$ cat config.mk
export PLATFORM = asap7
export DESIGN_NAME = sram_bus_arbiter
export DESIGN_NICKNAME = d
export VERILOG_FILES = /design/src/rtl/sram_bus_arbiter.sv
export SDC_FILE = /design/constraint.sdc
export NUM_CORES = 1
export LEC_CHECK = 0
export ABC_AREA = 1
export BUFFER_PORTS_ARGS = -buffer_cell BUFx2_ASAP7_75t_R
export CAP_MARGIN = 20
export CORE_MARGIN = 0.75
export CORE_UTILIZATION = 43
export CORNER = BC
export DETAILED_ROUTE_END_ITERATION = 10
export GPL_ROUTABILITY_DRIVEN = 0
export PLACE_DENSITY_LB_ADDON = 0.05
export SLEW_MARGIN = 10
export SYNTH_ARGS = -nofsm -noshare
export SYNTH_HDL_FRONTEND = slang
export SYNTH_SLANG_ARGS = --single-unit
$ cat constraint.sdc
# times in ps, capacitances in fF
create_clock -name clk -period 170 [get_ports clk]
set_clock_uncertainty 10 [all_clocks]
set_input_delay 42.5 -clock clk [delete_from_list [all_inputs] [get_ports clk]]
set_output_delay 42.5 -clock clk [all_outputs]
set_load 2 [all_outputs]
$ cat src/rtl/sram_bus_arbiter.sv
// Shares one SRAM-like req/addr_ok/data_ok port between the fetch and load/store masters.
// One transaction in flight; data wins ties until fetch has waited STARVE_LIMIT data grants.
module sram_bus_arbiter #(
    parameter int ADDR_W       = 32,
    parameter int DATA_W       = 32,
    parameter int STARVE_LIMIT = 4
) (
    input  logic              clk,
    input  logic              resetn,
    input  logic              inst_req,
    input  logic [ADDR_W-1:0] inst_addr,
    output logic              inst_addr_ok,
    output logic              inst_data_ok,
    output logic [DATA_W-1:0] inst_rdata,
    input  logic              data_req,
    input  logic              data_wr,
    input  logic [1:0]        data_size,
    input  logic [3:0]        data_wstrb,
    input  logic [ADDR_W-1:0] data_addr,
    input  logic [DATA_W-1:0] data_wdata,
    output logic              data_addr_ok,
    output logic              data_data_ok,
    output logic [DATA_W-1:0] data_rdata,
    output logic              bus_req,
    output logic              bus_wr,
    output logic [1:0]        bus_size,
    output logic [3:0]        bus_wstrb,
    output logic [ADDR_W-1:0] bus_addr,
    output logic [DATA_W-1:0] bus_wdata,
    input  logic              bus_addr_ok,
    input  logic              bus_data_ok,
    input  logic [DATA_W-1:0] bus_rdata
);

    // state | meaning
    // IDLE  | no transaction; arbitrate and latch the winner's fields
    // ADDR  | bus_req high, waiting for bus_addr_ok
    // DATA  | address accepted, waiting for bus_data_ok
    typedef enum logic [1:0] {IDLE, ADDR, DATA} state_t;

    localparam int SW_RAW = $clog2(STARVE_LIMIT + 1);
    localparam int SW     = (SW_RAW > 3) ? SW_RAW : 3;
    localparam logic [SW-1:0] LIMIT = SW'(STARVE_LIMIT);

    state_t            state_q, state_d;
    logic              owner_q, owner_d;
    logic [SW-1:0]     streak_q, streak_d;
    logic              bus_wr_q, bus_wr_d;
    logic [1:0]        bus_size_q, bus_size_d;
    logic [3:0]        bus_wstrb_q, bus_wstrb_d;
    logic [ADDR_W-1:0] bus_addr_q, bus_addr_d;
    logic [DATA_W-1:0] bus_wdata_q, bus_wdata_d;
    logic              addr_ok_c, data_ok_c;
    logic              grant_data, grant_inst, rd_valid;

    assign grant_data = data_req && !(inst_req && (streak_q == LIMIT));
    assign grant_inst = inst_req && !grant_data;

    always_ff @(posedge clk or negedge resetn) begin
        if (!resetn) begin
            state_q     <= IDLE;
            owner_q     <= 1'b0;
            streak_q    <= '0;
            bus_wr_q    <= 1'b0;
            bus_size_q  <= 2'd0;
            bus_wstrb_q <= 4'd0;
            bus_addr_q  <= '0;
            bus_wdata_q <= '0;
        end else begin
            state_q     <= state_d;
            owner_q     <= owner_d;
            streak_q    <= streak_d;
            bus_wr_q    <= bus_wr_d;
            bus_size_q  <= bus_size_d;
            bus_wstrb_q <= bus_wstrb_d;
            bus_addr_q  <= bus_addr_d;
            bus_wdata_q <= bus_wdata_d;
        end
    end

    always_comb begin
        state_d     = state_q;
        owner_d     = owner_q;
        streak_d    = streak_q;
        bus_wr_d    = bus_wr_q;
        bus_size_d  = bus_size_q;
        bus_wstrb_d = bus_wstrb_q;
        bus_addr_d  = bus_addr_q;
        bus_wdata_d = bus_wdata_q;
        addr_ok_c   = 1'b0;
        data_ok_c   = 1'b0;
        case (state_q)
            IDLE: begin
                if (grant_data) begin
                    owner_d     = 1'b1;
                    bus_wr_d    = data_wr;
                    bus_size_d  = data_size;
                    bus_wstrb_d = data_wstrb;
                    bus_addr_d  = data_addr;
                    bus_wdata_d = data_wdata;
                    // Only count data grants that actually made fetch wait.
                    if (inst_req)
                        streak_d = (streak_q == LIMIT) ? LIMIT : streak_q + SW'(1);
                    state_d = ADDR;
                end else if (grant_inst) begin
                    owner_d     = 1'b0;
                    bus_wr_d    = 1'b0;
                    bus_size_d  = 2'd2;
                    bus_wstrb_d = 4'd0;
                    bus_addr_d  = inst_addr;
                    bus_wdata_d = '0;
                    streak_d    = '0;
                    state_d     = ADDR;
                end
            end
            ADDR: begin
                if (bus_addr_ok) begin
                    addr_ok_c = 1'b1;
                    if (bus_data_ok) begin
                        data_ok_c = 1'b1;
                        state_d   = IDLE;
                    end else begin
                        state_d = DATA;
                    end
                end
            end
            DATA: begin
                if (bus_data_ok) begin
                    data_ok_c = 1'b1;
                    state_d   = IDLE;
                end
            end
            default: state_d = IDLE;
        endcase
    end

    assign rd_valid     = (state_q != IDLE);
    assign inst_addr_ok = addr_ok_c && !owner_q;
    assign data_addr_ok = addr_ok_c && owner_q;
    assign inst_data_ok = data_ok_c && !owner_q;
    assign data_data_ok = data_ok_c && owner_q;
    assign inst_rdata   = (rd_valid && !owner_q) ? bus_rdata : '0;
    assign data_rdata   = (rd_valid && owner_q) ? bus_rdata : '0;

    assign bus_req   = (state_q == ADDR);
    assign bus_wr    = bus_wr_q;
    assign bus_size  = bus_size_q;
    assign bus_wstrb = bus_wstrb_q;
    assign bus_addr  = bus_addr_q;
    assign bus_wdata = bus_wdata_q;

endmodule

$ cat asap7_excerpts/config.mk
# From asap7/config.mk (excerpt)
# The design's config.mk overrides what is set with ?=.
export DONT_USE_CELLS          = *x1p*_ASAP7* *xp*_ASAP7*
export DONT_USE_CELLS          += SDF* ICG*
export PLACE_DENSITY ?= 0.60
export MIN_ROUTING_LAYER       ?= M2
export MIN_CLK_ROUTING_LAYER   ?= M4
export MAX_ROUTING_LAYER       ?= M7
$ cat asap7_excerpts/tech.lef
# From asap7/lef/asap7_tech_1x_201209.lef (excerpt)
LAYER M1
  TYPE ROUTING ;
  DIRECTION VERTICAL ;
  PITCH 0.036 ;
  WIDTH 0.018 ;
END M1
LAYER M2
  TYPE ROUTING ;
  DIRECTION HORIZONTAL ;
  WIDTH 0.018 ;
  PITCH 0.045 0.036 ;
END M2
LAYER M3
  TYPE ROUTING ;
  DIRECTION VERTICAL ;
  PITCH 0.036 ;
  WIDTH 0.018 ;
END M3
LAYER M4
  TYPE ROUTING ;
  DIRECTION HORIZONTAL ;
  PITCH 0.048 ;
  WIDTH 0.024 ;
END M4
LAYER M5
  TYPE ROUTING ;
  DIRECTION VERTICAL ;
  PITCH 0.048 ;
  WIDTH 0.024 ;
END M5
LAYER M6
  TYPE ROUTING ;
  DIRECTION HORIZONTAL ;
  PITCH 0.064 ;
  WIDTH 0.032 ;
END M6
LAYER M7
  TYPE ROUTING ;
  DIRECTION VERTICAL ;
  PITCH 0.064 ;
  WIDTH 0.032 ;
  TYPE ROUTING ;
  DIRECTION VERTICAL ;
END M7
# From asap7/lef/asap7sc7p5t_28_R_1x_220121a.lef (excerpt)
SITE asap7sc7p5t
  CLASS CORE ;
  SIZE 0.054 BY 0.270 ;
END asap7sc7p5t
$ cat asap7_excerpts/setRC.tcl
# From asap7/setRC.tcl (excerpt)
# kohm/um and fF/um, for estimates until the routed wires are extracted.
set_layer_rc -layer M2 -resistance 4.62311E-02 -capacitance 1.84542E-01
set_layer_rc -layer M3 -resistance 3.63251E-02 -capacitance 1.53955E-01
set_layer_rc -layer M4 -resistance 2.03083E-02 -capacitance 1.89434E-01
set_layer_rc -layer M5 -resistance 1.93005E-02 -capacitance 1.71593E-01
set_layer_rc -layer M6 -resistance 1.18619E-02 -capacitance 1.76146E-01
set_layer_rc -layer M7 -resistance 1.25311E-02 -capacitance 1.47030E-01
set_wire_rc -signal -resistance 3.23151E-02 -capacitance 1.73323E-01
set_wire_rc -clock -resistance 5.13971E-02 -capacitance 1.44549E-01
$ cat asap7_excerpts/cells.lib
/* Parts of the Liberty data used for synthesis and timing (excerpt, values as in the source). It
   holds, for a selection of cell families, the type with the most total area after synthesis of run
   1. It also covers part of the worst setup path after synthesis of run 1. Delay tables are given
   for some arcs of that path, cut to the rows and columns near its slews and loads. All files have
   the units and conditions of the first. Everything else is left out. */
/* asap7/lib/NLDM/asap7sc7p5t_INVBUF_RVT_FF_nldm_220122.lib.gz */
library (asap7sc7p5t_INVBUF_RVT_FF_nldm_211120) {
  delay_model : table_lookup;
  capacitive_load_unit (1,ff);
  leakage_power_unit : "1pW";
  time_unit : "1ps";
  voltage_unit : "1V";
  input_threshold_pct_fall : 50;
  input_threshold_pct_rise : 50;
  nom_temperature : 0;
  nom_voltage : 0.77;
  output_threshold_pct_fall : 50;
  output_threshold_pct_rise : 50;
  slew_lower_threshold_pct_fall : 10;
  slew_lower_threshold_pct_rise : 10;
  slew_upper_threshold_pct_fall : 90;
  slew_upper_threshold_pct_rise : 90;
  operating_conditions (PVT_0P77V_0C) {
    process : 1;
    temperature : 0;
    voltage : 0.77;
  }
  lu_table_template (delay_template_7x7_x1) {
    variable_1 : input_net_transition;
    variable_2 : total_output_net_capacitance;
  }
  cell (BUFx2_ASAP7_75t_R) {
    area : 0.0729;
    pin (Y) {
      direction : output;
      function : "A";
      max_capacitance : 92.16;
      timing () {
        related_pin : "A";
        timing_sense : positive_unate;
        timing_type : combinational;
        cell_rise (delay_template_7x7_x1) {
          index_1 ("20, 40");
          index_2 ("5.76, 11.52");
          values ( \
            "23.4934, 31.2509", \
            "27.2907, 35.1222" \
          );
        }
      }
    }
    pin (A) {
      direction : input;
      capacitance : 0.577042;
    }
  }
}
/* asap7/lib/NLDM/asap7sc7p5t_OA_RVT_FF_nldm_211120.lib.gz */
library (asap7sc7p5t_OA_RVT_FF_nldm_211120) {
  cell (OAI21x1_ASAP7_75t_R) {
    area : 0.11664;
    leakage_power () {
      value : 91.5746;
    }
    pin (Y) {
      direction : output;
      function : "(!A1 * !A2) + (!B)";
      max_capacitance : 46.08;
    }
    pin (A1) {
      direction : input;
      capacitance : 1.23921;
    }
    pin (A2) {
      direction : input;
      capacitance : 1.07892;
    }
    pin (B) {
      direction : input;
      capacitance : 1.37889;
    }
  }
}
/* asap7/lib/NLDM/asap7sc7p5t_SIMPLE_RVT_FF_nldm_211120.lib.gz */
library (asap7sc7p5t_SIMPLE_RVT_FF_nldm_250407) {
  lu_table_template (delay_template_7x7) {
    variable_1 : input_net_transition;
    variable_2 : total_output_net_capacitance;
  }
  cell (AND3x1_ASAP7_75t_R) {
    area : 0.08748;
    pin (Y) {
      direction : output;
      function : "(A * B * C)";
      max_capacitance : 46.08;
      timing () {
        related_pin : "A";
        timing_sense : positive_unate;
        timing_type : combinational;
        cell_rise (delay_template_7x7) {
          index_1 ("20, 40");
          index_2 ("1.44, 2.88");
          values ( \
            "22.4517, 26.9087", \
            "25.891, 30.4629" \
          );
        }
      }
    }
    pin (A) {
      direction : input;
      capacitance : 0.653322;
    }
    pin (B) {
      direction : input;
      capacitance : 0.612447;
    }
    pin (C) {
      direction : input;
      capacitance : 0.645417;
    }
  }
  cell (NAND2x1_ASAP7_75t_R) {
    area : 0.08748;
    cell_leakage_power : 73.0228;
    leakage_power () {
      value : 73.0228;
    }
    pin (Y) {
      direction : output;
      function : "(!A) + (!B)";
      max_capacitance : 46.08;
      timing () {
        related_pin : "A";
        timing_sense : negative_unate;
        timing_type : combinational;
        cell_rise (delay_template_7x7) {
          index_1 ("10, 20, 40");
          index_2 ("0.72, 1.44, 2.88");
          values ( \
            "9.39398, 11.4082, 15.3268", \
            "12.2943, 14.6909, 18.764", \
            "16.4925, 19.5726, 24.8797" \
          );
        }
      }
    }
    pin (A) {
      direction : input;
      capacitance : 1.07898;
    }
    pin (B) {
      direction : input;
      capacitance : 1.08055;
    }
  }
}
/* asap7/lib/NLDM/asap7sc7p5t_SEQ_RVT_FF_nldm_220123.lib */
library (asap7sc7p5t_SEQ_RVT_FF_nldm_220123) {
  lu_table_template (delay_template_7x7) {
    variable_1 : input_net_transition;
    variable_2 : total_output_net_capacitance;
  }
  cell (DFFASRHQNx1_ASAP7_75t_R) {
    area : 0.37908;
    leakage_power () {
      value : 190.671;
    }
    pin (QN) {
      direction : output;
      function : "IQN";
      max_capacitance : 46.08;
      timing () {
        related_pin : "CLK";
        timing_sense : non_unate;
        timing_type : rising_edge;
        cell_fall (delay_template_7x7) {
          index_1 ("5, 10");
          index_2 ("2.88, 5.76");
          values ( \
            "46.7566, 56.3899", \
            "48.2945, 57.9249" \
          );
        }
      }
    }
    pin (CLK) {
      direction : input;
      capacitance : 0.503152;
    }
    pin (D) {
      direction : input;
      capacitance : 0.623429;
    }
    pin (RESETN) {
      direction : input;
      capacitance : 0.802909;
    }
    pin (SETN) {
      direction : input;
      capacitance : 1.16446;
    }
    ff (IQN,IQNN) {
      clear : "!SETN";
      clocked_on : "CLK";
      next_state : "!D";
      preset : "!RESETN";
    }
  }
}
# ---- Word level (Yosys, flattened, before mapping)
# Cells that the tools add are included.
dict set report word_totals {
  reg_bits 77
  input_bits 141
  output_inout_bits 140
  word_cells 62
}
dict set report classes {
  n_addsub 1
  n_eq_ne 7
  muxes 28
  reduce_logical 18
}
# cell count
set op_table {}
lappend op_table {{$mux 32} 6}
lappend op_table {{$mux 2} 7}
lappend op_table {{$mux 3} 4}
lappend op_table {{$logic_and 1x1->1} 9}
lappend op_table {{$mux 4} 2}
lappend op_table {{$mux 1} 7}
lappend op_table {{$pmux 2 s3} 1}
lappend op_table {{$reduce_and 3->1} 2}
lappend op_table {{$ne 2x2->1 const B} 2}
lappend op_table {{$reduce_bool 2->1} 2}
lappend op_table {{$add 3x1->3 const B} 1}
lappend op_table {{$eq 3x3->1 const B} 1}
lappend op_table {{$logic_not 1->1} 3}
lappend op_table {{$ne 3x3->1 const B} 1}
lappend op_table {{$eq 2x1->1 const B} 1}
lappend op_table {{$eq 2x2->1 const B} 1}
lappend op_table {{$logic_not 2->1} 1}
lappend op_table {{$ne 2x1->1 const B} 1}
lappend op_table {{$pmux 1 s2} 1}
lappend op_table {{$reduce_and 2->1} 1}

# ---- Depth between registers and ports, before layout
# Gate-level depths: netlist of run 1.
dict set report logic_depth {
  ltp_word 9
  ltp_mapped 8
}

# ---- Least setup slack after synthesis of run 1
# OpenSTA, ideal clock, no wires.
dict set report synth_path {
  path_type {register to output}
  from {reg state_q[1]}
  to {out data_rdata[0]}
  arrival_time_ps 140.2
  t_required_ps 117.5
  setup_slack_ps -22.7
  path_stages_with_launch 5
  path_buffers 2
  path_cell_list {DFFASRHQNx1 > NAND2x1 > BUFx2 > BUFx2 > AND3x1}
}
dict set report synth_via {
  elab_chain_cells 3
}
# element line_no
set synth_lines {}
lappend synth_lines {{start, declared} 45} ;# state_t state_q, state_d;
lappend synth_lines {{start signal, assigned} 70} ;# state_q <= state_d;
lappend synth_lines {{$reduce_bool 2->1} 137} ;# assign rd_valid = (state_q != IDLE);
lappend synth_lines {{$logic_and 1x1->1} 143} ;# assign data_rdata = (rd_valid && owner_q) ? bus_rdata : '0;
lappend synth_lines {{$mux 32} 143}
lappend synth_lines {{end, declared} 23} ;# output logic [DATA_W-1:0] data_rdata,
# No other way between the ends.

# ---- Final worst setup path of run 1
dict set report layout_path {
  from {reg state_q[0]}
  to {out data_rdata[14]}
}
# Same word-level chain as after synthesis.

# ---- The excerpt's cells in the synthesized netlist of run 1
# cell_type count area_um2
set synth_cell_usage {}
lappend synth_cell_usage {DFFASRHQNx1 77 29.189}
lappend synth_cell_usage {OAI21x1 107 12.480}
lappend synth_cell_usage {NAND2x1 74 6.474}
lappend synth_cell_usage {AND3x1 66 5.774}
lappend synth_cell_usage {BUFx2 28 2.041}
lappend synth_cell_usage {{types not in the excerpt (15)} 180 11.139}
lappend synth_cell_usage {{all cells} 532 67.097}

# ---- Slew, load and delay along the worst setup path after synthesis of run 1
# OpenSTA, ideal clock, no wires.
dict set report synth_launch {
  path_type {register to output}
  launch_clock_arrival_ps 0.0
}
# cell_type pins edge_in_out in_slew_ps fanout load_fF cell_delay_ps out_arrival_ps
set synth_path_arcs {}
lappend synth_path_arcs {DFFASRHQNx1 CLK->QN rise->fall 0.0 4 3.31 46.7 46.7}
lappend synth_path_arcs {NAND2x1 A->Y fall->rise 28.9 3 2.31 19.6 66.3}
lappend synth_path_arcs {BUFx2 A->Y rise->rise 23.3 10 6.07 24.5 90.8}
lappend synth_path_arcs {BUFx2 A->Y rise->rise 21.2 10 6.52 24.7 115.6}
lappend synth_path_arcs {AND3x1 A->Y rise->rise 22.4 1 2.00 24.6 140.2}
dict set report synth_capture {
  arrival_time_ps 140.2
  t_required_ps 117.5
  setup_slack_ps -22.7
}

==> summary.txt, run 1 <==
Starting Density -> 0.4331
P per Cell Area -> 49310 nW/um^2
Setup CP Type -> reg2out
Post-synth top cells -> INVx1 (119), OAI21x1 (107), DFFASRHQNx1 (77)
Worst-Skew Late Latency -> 47 ps
Die Width -> 13.99 um
Yosys cell types -> 20
register area share after synthesis -> 0.4350
Pre-antenna DRT Iters -> 3
CTS Buf Count -> 9
Leak Pwr -> 71.52 nW
fin cells -> 1226
Final min period -> 236.0 ps
Final Max Tran Viols -> 0
endpoints failing setup -> 154
Core ar. -> 154.9 sq um
Worst VDD drop -> 12.58 mV
number of global-route vias before repair -> 6981
top-count cell post-synth -> INVx1
Startpoint Class -> register
Ys Warns -> 1
placed insts -> 999
first-pass GRT wire length -> 3.175 mm
Post-synth ARST share -> 1.000
Vias -> 7144
Fmax achieved -> 4237 MHz
CTS clock-pin slew for the worst setup and hold paths -> 19 ps
H-tree level count -> 3
overall power after layout -> 0.006126 W
CTS Root Cell -> BUFx4
Slew HR -> 0.7680
WP data required -> 118 ps
DRT iter0 DRCs -> 163
Register-to-Register Path Depth -> 7
ratio of cells with drive above 1 in the final layout -> 0.5511
hold depth -> 3
Multi-input gate area -> 33.20 sq um
Final Hold Vio Count -> 0
die footprint -> 195.7 sq um
GRT Total Usage -> 0.1246
CP max FO -> 11
largest net degree at the start of global routing -> 23
drc violations -> 0
Final Core Density -> 0.8019
fin nets -> 1270
mean area per synthesized cell -> 0.1261 sq um
max-cap viol count -> 0
Rows -> 46
post-route ant nets -> 0
PnR worst setup slack -> -66.03 ps
setup TNS -> -6487 ps
cell count after synthesis -> 532
ys flop type -> DFFASRHQNx1
Sink Count -> 77
diodes inserted -> 0
global route overflow -> 0
Avg WL per Cell -> 1.692 um
Cell Area, Synth -> 67.10 sq um
crit end category -> output pin
Die Y -> 13.99 um
failing checks -> setup timing
slew at the pin with the worst max-slew slack -> 74.24 ps
top post-synthesis cells by area -> DFFASRHQNx1 (44%), OAI21x1 (19%), NAND2x1 (9.6%)
area grow syn2layout -> 85.16%
final hold slack -> 1.521 ps
Via density -> 5.827
CTS tree -> done
Fillers -> 734
status -> finished with violations
register area -> 29.19 sq um
RSZ-0062 raised after global routing -> yes
synthesized flop and latch total -> 77
Final period util -> 1.388
Min-Delay Path Class -> in2reg
HPWL Detailed -> 1.438 mm
FF-to-FF setup slack -> -35 ps
CTS Buffer Depth -> 2
Arrival @ worst endpoint -> 184 ps
DRT Wirelength -> 2.075 mm
share of the synthesized area in the top cell type -> 0.4350
post-synth top area cell -> DFFASRHQNx1
I/O Pins -> 281
IO Port Bufs -> 280
flip-flops by register name, indices dropped and copies added, names as in the netlist:
signal	cells
owner_q	1
bus_wstrb	4
bus_wr	1
state_q	2
bus_size	2
bus_addr	32
bus_wdata	32
streak_q	3
stage by stage:
stage / instance area (sq um) / worst slack [ps]
2_1_floorplan: 73.09 / -18.84
3_3_place_gp: 99.11 / -11.86
3_5_place_dp: 99.11 / -14.08
4_1_cts: 118.2 / -65.29
5_1_grt: 124.2 / -70.31
6_report: 124.2 / -66.03
critical path: stages (launching register included):
cell         delay, ps
DFFASRHQNx1         50
NAND2x2             24
BUFx6f              22
AND3x4              21
BUFx2               15
what timing repair did:
item,CTS,global route
endpoints found under the hold margin,88,1
gates cloned,5,0
resized for setup,135,98
setup endpoints to repair,208,216
hold buffers,105,1
pin swaps,31,22
setup buffers,62,42
kinds of logic (layout without fill, tap and decap cells):
group                     after synthesis  in the layout  share of synthesized area
AOI/OAI and AO/OA                     116            116                     0.2012
xor gates and xnor gates                2              2                   0.004781
buffers and inverters                 155            681                     0.1204
DFF                                    77             77                     0.4350
other                                   1             77                  0.0006519
and+or+nand+nor                       181            181                     0.2379
placed cells by master, fill, tap and decap left out, drive strengths merged:
| cell type | instances |
|---|---|
| AND2 | 3 |
| AND3 | 66 |
| AO21 | 2 |
| AOI21 | 2 |
| AOI211 | 1 |
| BUF | 556 |
| CKINVDC | 1 |
| DFFASRHQN | 77 |
| INV | 124 |
| NAND2 | 75 |
| NAND3 | 1 |
| NOR2 | 36 |
| OA21 | 2 |
| OA211 | 2 |
| OAI21 | 107 |
| TIEHI | 77 |
| XOR2 | 2 |
power breakdown:
part / internal [W] / switching, W / leakage, nW
Sequential: 0.00116 / 0.000132 / 8.64
Clock: 0.000185 / 0.000272 / 1.29
Combinational: 0.00233 / 0.00205 / 61.6
Total: 0.00368 / 0.00245 / 71.5
worst paths after layout:
kind / startpoint / end
max in group asynchronous: resetn / bus_addr[24]
worst min-delay path: bus_addr_ok / state_q[0]
min in group asynchronous: resetn / bus_addr[7]
worst max register to register: state_q[1] / bus_wdata[0]
worst max-delay path: state_q[0] / data_rdata[14]
worst min register to register: bus_size[1] / bus_size[1]
final cells by class:
cell class,count,area share
clock buffer,11,0.009389
sequential,77,0.2349
tap,92,0.02159
clock inverter,5,0.005868
timing repair buffer,545,0.3895
tie,77,0.02711
inverter,120,0.04436
multi-input combinational,299,0.2672
per-layer routing:
layer,track usage,wire length [um]
M3,0.2563,1037
M4,0.04842,264
M2,0.2636,661
M7,0,0
M6,0,0
M5,0.04141,111
Note: power is estimated with default switching activity, not from simulation.
==> inputs of run 2 (changes only) <==
Settings changed: BUFFER_PORTS_ARGS -buffer_cell BUFx2_ASAP7_75t_R to not set, CORE_UTILIZATION 43 to 50, DONT_BUFFER_PORTS set to 1.
==> run 2 against run 1 <==
Compared with the run above: the run still ends with setup timing unresolved; sequential power is essentially flat; clock power grew 4%; critical path depth stayed put; global-route usage decreased by 0.20 points; die area fell by 13%; via count down 15%; cell count decreased by 23%; combinational power fell by 24%; sequential share of layout area up 4.3 points; wire length shrank 5.3%; highest routed layer unchanged; non-clock buffer count down 270; sequential cell count is the same.
==> summary.txt, run 2 (synthesis results as in run 1) <==
overall power after layout -> 0.005077 W (was 0.006126 W)
Die Width -> 13.08 um (was 13.99 um)
Final Core Density -> 0.8026 (was 0.8019)
Worst path slowest cell -> DFFASRHQNx1 (unchanged)
area grow syn2layout -> 56.76% (was 85.16%)
endpoints failing setup -> 145 (was 154)
Die Y -> 13.08 um (was 13.99 um)
FF-to-FF setup slack -> -38 ps (was -35 ps)
global route overflow -> 0 (unchanged)
GRT Total Usage -> 0.1226 (was 0.1246)
Leak Pwr -> 57.78 nW (was 71.52 nW)
Fillers -> 551 (was 734)
first-pass GRT wire length -> 2.614 mm (was 3.175 mm)
CTS tree -> done (unchanged)
hold depth -> 4 (was 3)
DRT Wirelength -> 1.964 mm (was 2.075 mm)
Vias -> 6042 (was 7144)
Via density -> 6.367 (was 5.827)
status -> finished with violations (unchanged)
IO Port Bufs -> 0 (was 280)
Critical R2R Capture -> bus_addr[14] (was bus_wdata[0])
most common cell after layout, fill and taps aside -> BUFx2 (unchanged)
Worst VDD drop -> 18.40 mV (was 12.58 mV)
RSZ-0062 raised after global routing -> yes (unchanged)
CTS clock-pin slew for the worst setup and hold paths -> 21 ps (was 19 ps)
PnR worst setup slack -> -62.01 ps (was -66.03 ps)
drc violations -> 0 (unchanged)
I/O Pins -> 281 (unchanged)
CP delay by family, top -> flip-flops (unchanged)
post-route ant nets -> 0 (unchanged)
Avg WL per Cell -> 2.070 um (was 1.692 um)
diodes inserted -> 0 (unchanged)
hold path start -> data_wdata[28] (was bus_addr_ok)
Pre-antenna DRT Iters -> 4 (was 3)
pre-CTS WS -> -6.940 ps (was -14.08 ps)
largest net degree at the start of global routing -> 78 (was 23)
Final Max Tran Viols -> 0 (unchanged)
Core ar. -> 131.0 sq um (was 154.9 sq um)
Final Hold Vio Count -> 0 (unchanged)
WHS Endpoint -> bus_wdata[28] (was state_q[0])
failing checks -> setup timing (unchanged)
worst path bufs/invs -> 2 (unchanged)
DRT iter0 DRCs -> 134 (was 163)
critical path, cell by cell -> NAND2x2, BUFx3, BUFx16f, AND3x2 (was NAND2x2, BUFx6f, AND3x4, BUFx2)
Final period util -> 1.365 (was 1.388)
CTS Buffer Depth -> 2 (unchanged)
WP data required -> 118 ps (about the same)
CTS Root Cell -> BUFx4 (unchanged)
fin nets -> 1001 (was 1270)
Fmax achieved -> 4310 MHz (was 4237 MHz)
CP max FO -> 17 (was 11)
register area -> 29.19 sq um (unchanged)
Worst path max stage delay -> 50 ps (about the same)
commonest non-fill, non-tap cells in the layout -> BUFx2 (213), INVx1 (116), OAI21x1 (107), DFFASRHQNx1 (77), TIEHIx1 (77) (was BUFx2 (266), BUFx3 (221), OAI21x1 (107), INVx1 (105))
die footprint -> 171.2 sq um (was 195.7 sq um)
slew at the pin with the worst max-slew slack -> 151.6 ps (was 74.24 ps)
Arrival @ worst endpoint -> 180 ps (was 184 ps)
final instance area -> 105.2 sq um (was 124.2 sq um)
max-cap viol count -> 0 (unchanged)
crit end category -> output pin (unchanged)
Slew HR -> 0.5262 (was 0.7680)
CTS Buf Count -> 9 (unchanged)
Worst-Skew Late Latency -> 48 ps (was 47 ps)
Register-to-Register Path Depth -> 9 (was 7)
ratio of cells with drive above 1 in the final layout -> 0.4358 (was 0.5511)
Placed Area -> 77.01 sq um (was 99.11 sq um)
Multi-input gate area -> 36.41 sq um (was 33.20 sq um)
H-tree level count -> 3 (unchanged)
P per Cell Area -> 48270 nW/um^2 (was 49310 nW/um^2)
Setup CP Type -> reg2out (unchanged)
Final min period -> 232.0 ps (was 236.0 ps)
Sink Count -> 77 (unchanged)
Reg-to-Reg Start -> state_q[1] (unchanged)
Min-Delay Path Class -> in2reg (unchanged)
Rows -> 42 (was 46)
Startpoint Class -> register (unchanged)
Starting Density -> 0.5120 (was 0.4331)
number of global-route vias before repair -> 5471 (was 6981)
HPWL Detailed -> 1.182 mm (was 1.438 mm)
## run 2: cell count changes in the layout (fill, tap and decap cells not counted), moves of 3 or more
cell / change
NAND2x2: +10
BUFx2: -53
AND3x4: +21
BUFx3: -203
BUFx12f: +7
NAND2x1: -10
BUFx6f: -23
INVx1: +11
INVx2: -12
INVx5: -3
AND3x1: -21
BUFx4f: -3
## run 2: area by class of cell
class                   count  share of cell area
tie cells                  77             0.03202
inverters                 120             0.05101
well taps                  84             0.02329
clock buffers              12             0.01331
clock inverters             4            0.005268
repair inverters            1            0.001109
flip-flops and latches     77              0.2775
multi-input cells         299              0.3461
repair buffers            275              0.2503
## run 2: repair_timing
action	in CTS	in global routing
setup endpoints to repair	142	145
endpoints found under the hold margin	150	35
setup buffers	9	6
hold buffers	146	67
pin swaps	5	6
gates cloned	11	3
## run 2: metal layers
| metal | track usage | wire length [um] | vias to the layer above |
|---|---|---|---|
| M4 | 0.06243 | 294 | 154 |
| M2 | 0.2518 | 577 | 3069 |
| M1 | - | - | 2208 |
| M5 | 0.04192 | 119 | 0 |
| M3 | 0.2473 | 972 | 611 |
| M6 | 0 | 0 | 0 |
| M7 | 0 | 0 | - |
## run 2: where the power goes
part | total (W) | internal (W) | switching (W)
Combinational | 0.00332 | 0.00146 | 0.00186
Sequential | 0.00128 | 0.00116 | 0.000122
Clock | 0.000474 | 0.000215 | 0.000259
Total | 0.00508 | 0.00284 | 0.00224
## run 2: through the flow
stage                     setup TNS (ps)  hold slack, ps  instances
after floorplan                    -1809           15.60        608
after global placement            -261.3           16.98        693
after detailed placement          -441.7           16.97        693
after CTS                          -5482          -15.46        874
after global routing               -7052          0.8395        949
final                              -6289           3.154        949
## run 2: worst reg2reg max path: stages (launching register included)
cell and delay, ps:
DFFASRHQNx1 50, NAND2x2 15, BUFx6f 16, BUFx6f 14
AO21x2 19, BUFx6f 18, BUFx12f 17, BUFx12f 18
NAND2x2 11, OAI21x1 6
## run 2: worst max-delay path by stage
stage	to	slack, ps	from	cells past startpoint
floorplan	bus_wdata[10]	-19	state_q[1]	8
global placement	bus_wdata[13]	-5	state_q[1]	6
detailed placement	bus_wdata[30]	-7	state_q[0]	6
CTS	data_rdata[28]	-58	state_q[0]	3
global route	data_rdata[28]	-69	state_q[0]	4
finish	data_rdata[28]	-62	state_q[1]	4
==> inputs of run 3 (changes only) <==
Settings changed: SLEW_MARGIN 10 to not set.
Clock period 170 ps to 276 ps, I/O delays scaled along.
==> run 3 against run 2 <==
Compared with the run above: combinational power is 61% lower; design area down 30%; core utilization down 24 points; critical path type unchanged; via count down 22%; register-to-register slack gained 62 ps; critical path depth down 1; the run now ends clean; die area unchanged; sequential share of layout area increased by 12 points.
==> summary.txt, run 3 (synthesis results as in run 1) <==
number of global-route vias before repair -> 4322 (was 5471)
Final min period -> 270.1 ps
Final period util -> 0.9786
Vias -> 4699 (was 6042)
first-pass GRT wire length -> 2.152 mm (was 2.614 mm)
Leak Pwr -> 31.48 nW (was 57.78 nW)
HPWL Detailed -> 1.119 mm (was 1.182 mm)
Setup CP Type -> reg2out (unchanged)
M4 wire length -> 266 um (was 294 um)
Final Max Tran Viols -> 0 (unchanged)
H-tree level count -> 3 (unchanged)
register area -> 29.19 sq um (unchanged)
Multi-input gate area -> 29.80 sq um (was 36.41 sq um)
GRT Total Usage -> 0.1024 (was 0.1226)
M3 WL -> 601 um (was 972 um)
area grow syn2layout -> 9.170% (was 56.76%)
Arrival @ worst endpoint -> 191 ps (was 180 ps)
endpoints failing setup -> 0 (was 145)
Pre-antenna DRT Iters -> 4 (unchanged)
Die Width -> 13.08 um (unchanged)
placed insts -> 668 (was 693)
Rows -> 42 (unchanged)
crit end category -> output pin (unchanged)
fin cells -> 684 (was 949)
ratio of cells with drive above 1 in the final layout -> 0.06500 (was 0.4358)
I/O Pins -> 281 (unchanged)
CTS tree -> done (unchanged)
fin nets -> 737 (was 1001)
Die Y -> 13.08 um (unchanged)
largest net degree at the start of global routing -> 78 (unchanged)
slew at the pin with the worst max-slew slack -> 220.0 ps (was 151.6 ps)
max-cap viol count -> 0 (unchanged)
Min-Delay Path Class -> in2reg (unchanged)
IO Port Bufs -> 0 (unchanged)
Startpoint Class -> register (unchanged)
CTS Buf Count -> 9 (unchanged)
Slew HR -> 0.3125 (was 0.5262)
Fmax achieved -> 3702 MHz
die footprint -> 171.2 sq um (unchanged)
CTS Root Cell -> BUFx4 (unchanged)
commonest non-fill, non-tap cells in the layout -> INVx1 (119), OAI21x1 (107), DFFASRHQNx1 (77), TIEHIx1 (77), NAND2x1 (74) (was BUFx2 (213), INVx1 (116), OAI21x1 (107), DFFASRHQNx1 (77), TIEHIx1 (77))
status -> finished, final reports clean (was finished with violations)
post-route ant nets -> 0 (unchanged)
Worst VDD drop -> 7.828 mV (was 18.40 mV)
M2 wire length -> 461 um (was 577 um)
most common cell after layout, fill and taps aside -> INVx1 (was BUFx2)
CP max FO -> 40 (was 17)
overall power after layout -> 0.002363 W (was 0.005077 W)
DRT iter0 DRCs -> 170 (was 134)
CTS Buffer Depth -> 2 (unchanged)
Sink Count -> 77 (unchanged)
Final Hold Vio Count -> 0 (unchanged)
DRT Wirelength -> 1.479 mm (was 1.964 mm)
drc violations -> 0 (unchanged)
setup TNS -> 0 ps (was -6289 ps)
Fillers -> 742 (was 551)
global route overflow -> 0 (unchanged)
Avg WL per Cell -> 2.162 um (was 2.070 um)
diodes inserted -> 0 (unchanged)
CTS clock-pin slew for the worst setup and hold paths -> 19 ps (was 21 ps)
Via density -> 6.870 (was 6.367)
WP data required -> 197 ps (was 118 ps)
RSZ-0062 raised after global routing -> no (was yes)
Worst-Skew Late Latency -> 47 ps (was 48 ps)
P per Cell Area -> 32250 nW/um^2 (was 48270 nW/um^2)
Starting Density -> 0.5120 (unchanged)
Core ar. -> 131.0 sq um (unchanged)
==> run 3: final timing paths <==
| path | start | end | slack (ps) | cells past startpoint |
|---|---|---|---|---|
| hold / removal | data_wdata[8] | bus_wdata[8] | 8 | 2 |
| hold reg to reg | bus_size[1] | bus_size[1] | 28 | 1 |
| setup reg to reg | state_q[1] | bus_addr[25] | 24 | 5 |
| max in group asynchronous | resetn | bus_wdata[2] | 207 | 1 |
| setup / recovery | state_q[1] | inst_rdata[3] | 6 | 3 |
| min in group asynchronous | resetn | bus_wdata[25] | 13 | 1 |
==> run 3: critical path, stage by stage (launching register included) <==
cell,delay [ps]
DFFASRHQNx1,52
NAND2x1,21
BUFx5,34
AND3x1,30
==> run 3: final cells by class <==
cell class / count / area share
clock inverters: 4 / 0.004777
tie cells: 77 / 0.04598
inverters: 120 / 0.07245
multi-input cells: 299 / 0.4068
flip-flops and latches: 77 / 0.3985
clock buffers: 11 / 0.01811
repair buffers: 12 / 0.01990
well taps: 84 / 0.03344
==> run 3: through the flow <==
step	utilization	setup slack, ps	hold slack [ps]	area [sq um]
after floorplan	-	56.80	26.88	70.42
after global placement	0.5446	56.39	28.12	71.37
after detailed placement	0.5446	53.97	29.01	71.37
after CTS	0.5587	0.06460	6.098	73.22
after global routing	0.5590	0.6487	3.603	73.25
final	0.5590	5.903	7.619	73.25
==> run 3: layer usage <==
layer	track usage	share of wire
M4	0.06433	0.18
M2	0.2139	0.31
M3	0.1783	0.41
M6	0	0
M7	0	0
M5	0.05622	0.10
==> run 3: power by group <==
part           switching, W  total (W)  internal, W  leakage [nW]
clock              0.000154   0.000282     0.000128          1.33
sequential        0.0000745   0.000790     0.000715          8.64
combinational      0.000906    0.00129     0.000385          21.5
total               0.00113    0.00236      0.00123          31.5
==> run 3: timing repair <==
item                       CTS  global route
setup buffers                0             0
setup endpoints to repair    0            40
hold buffers                 1             0
hold endpoints to repair    77             0
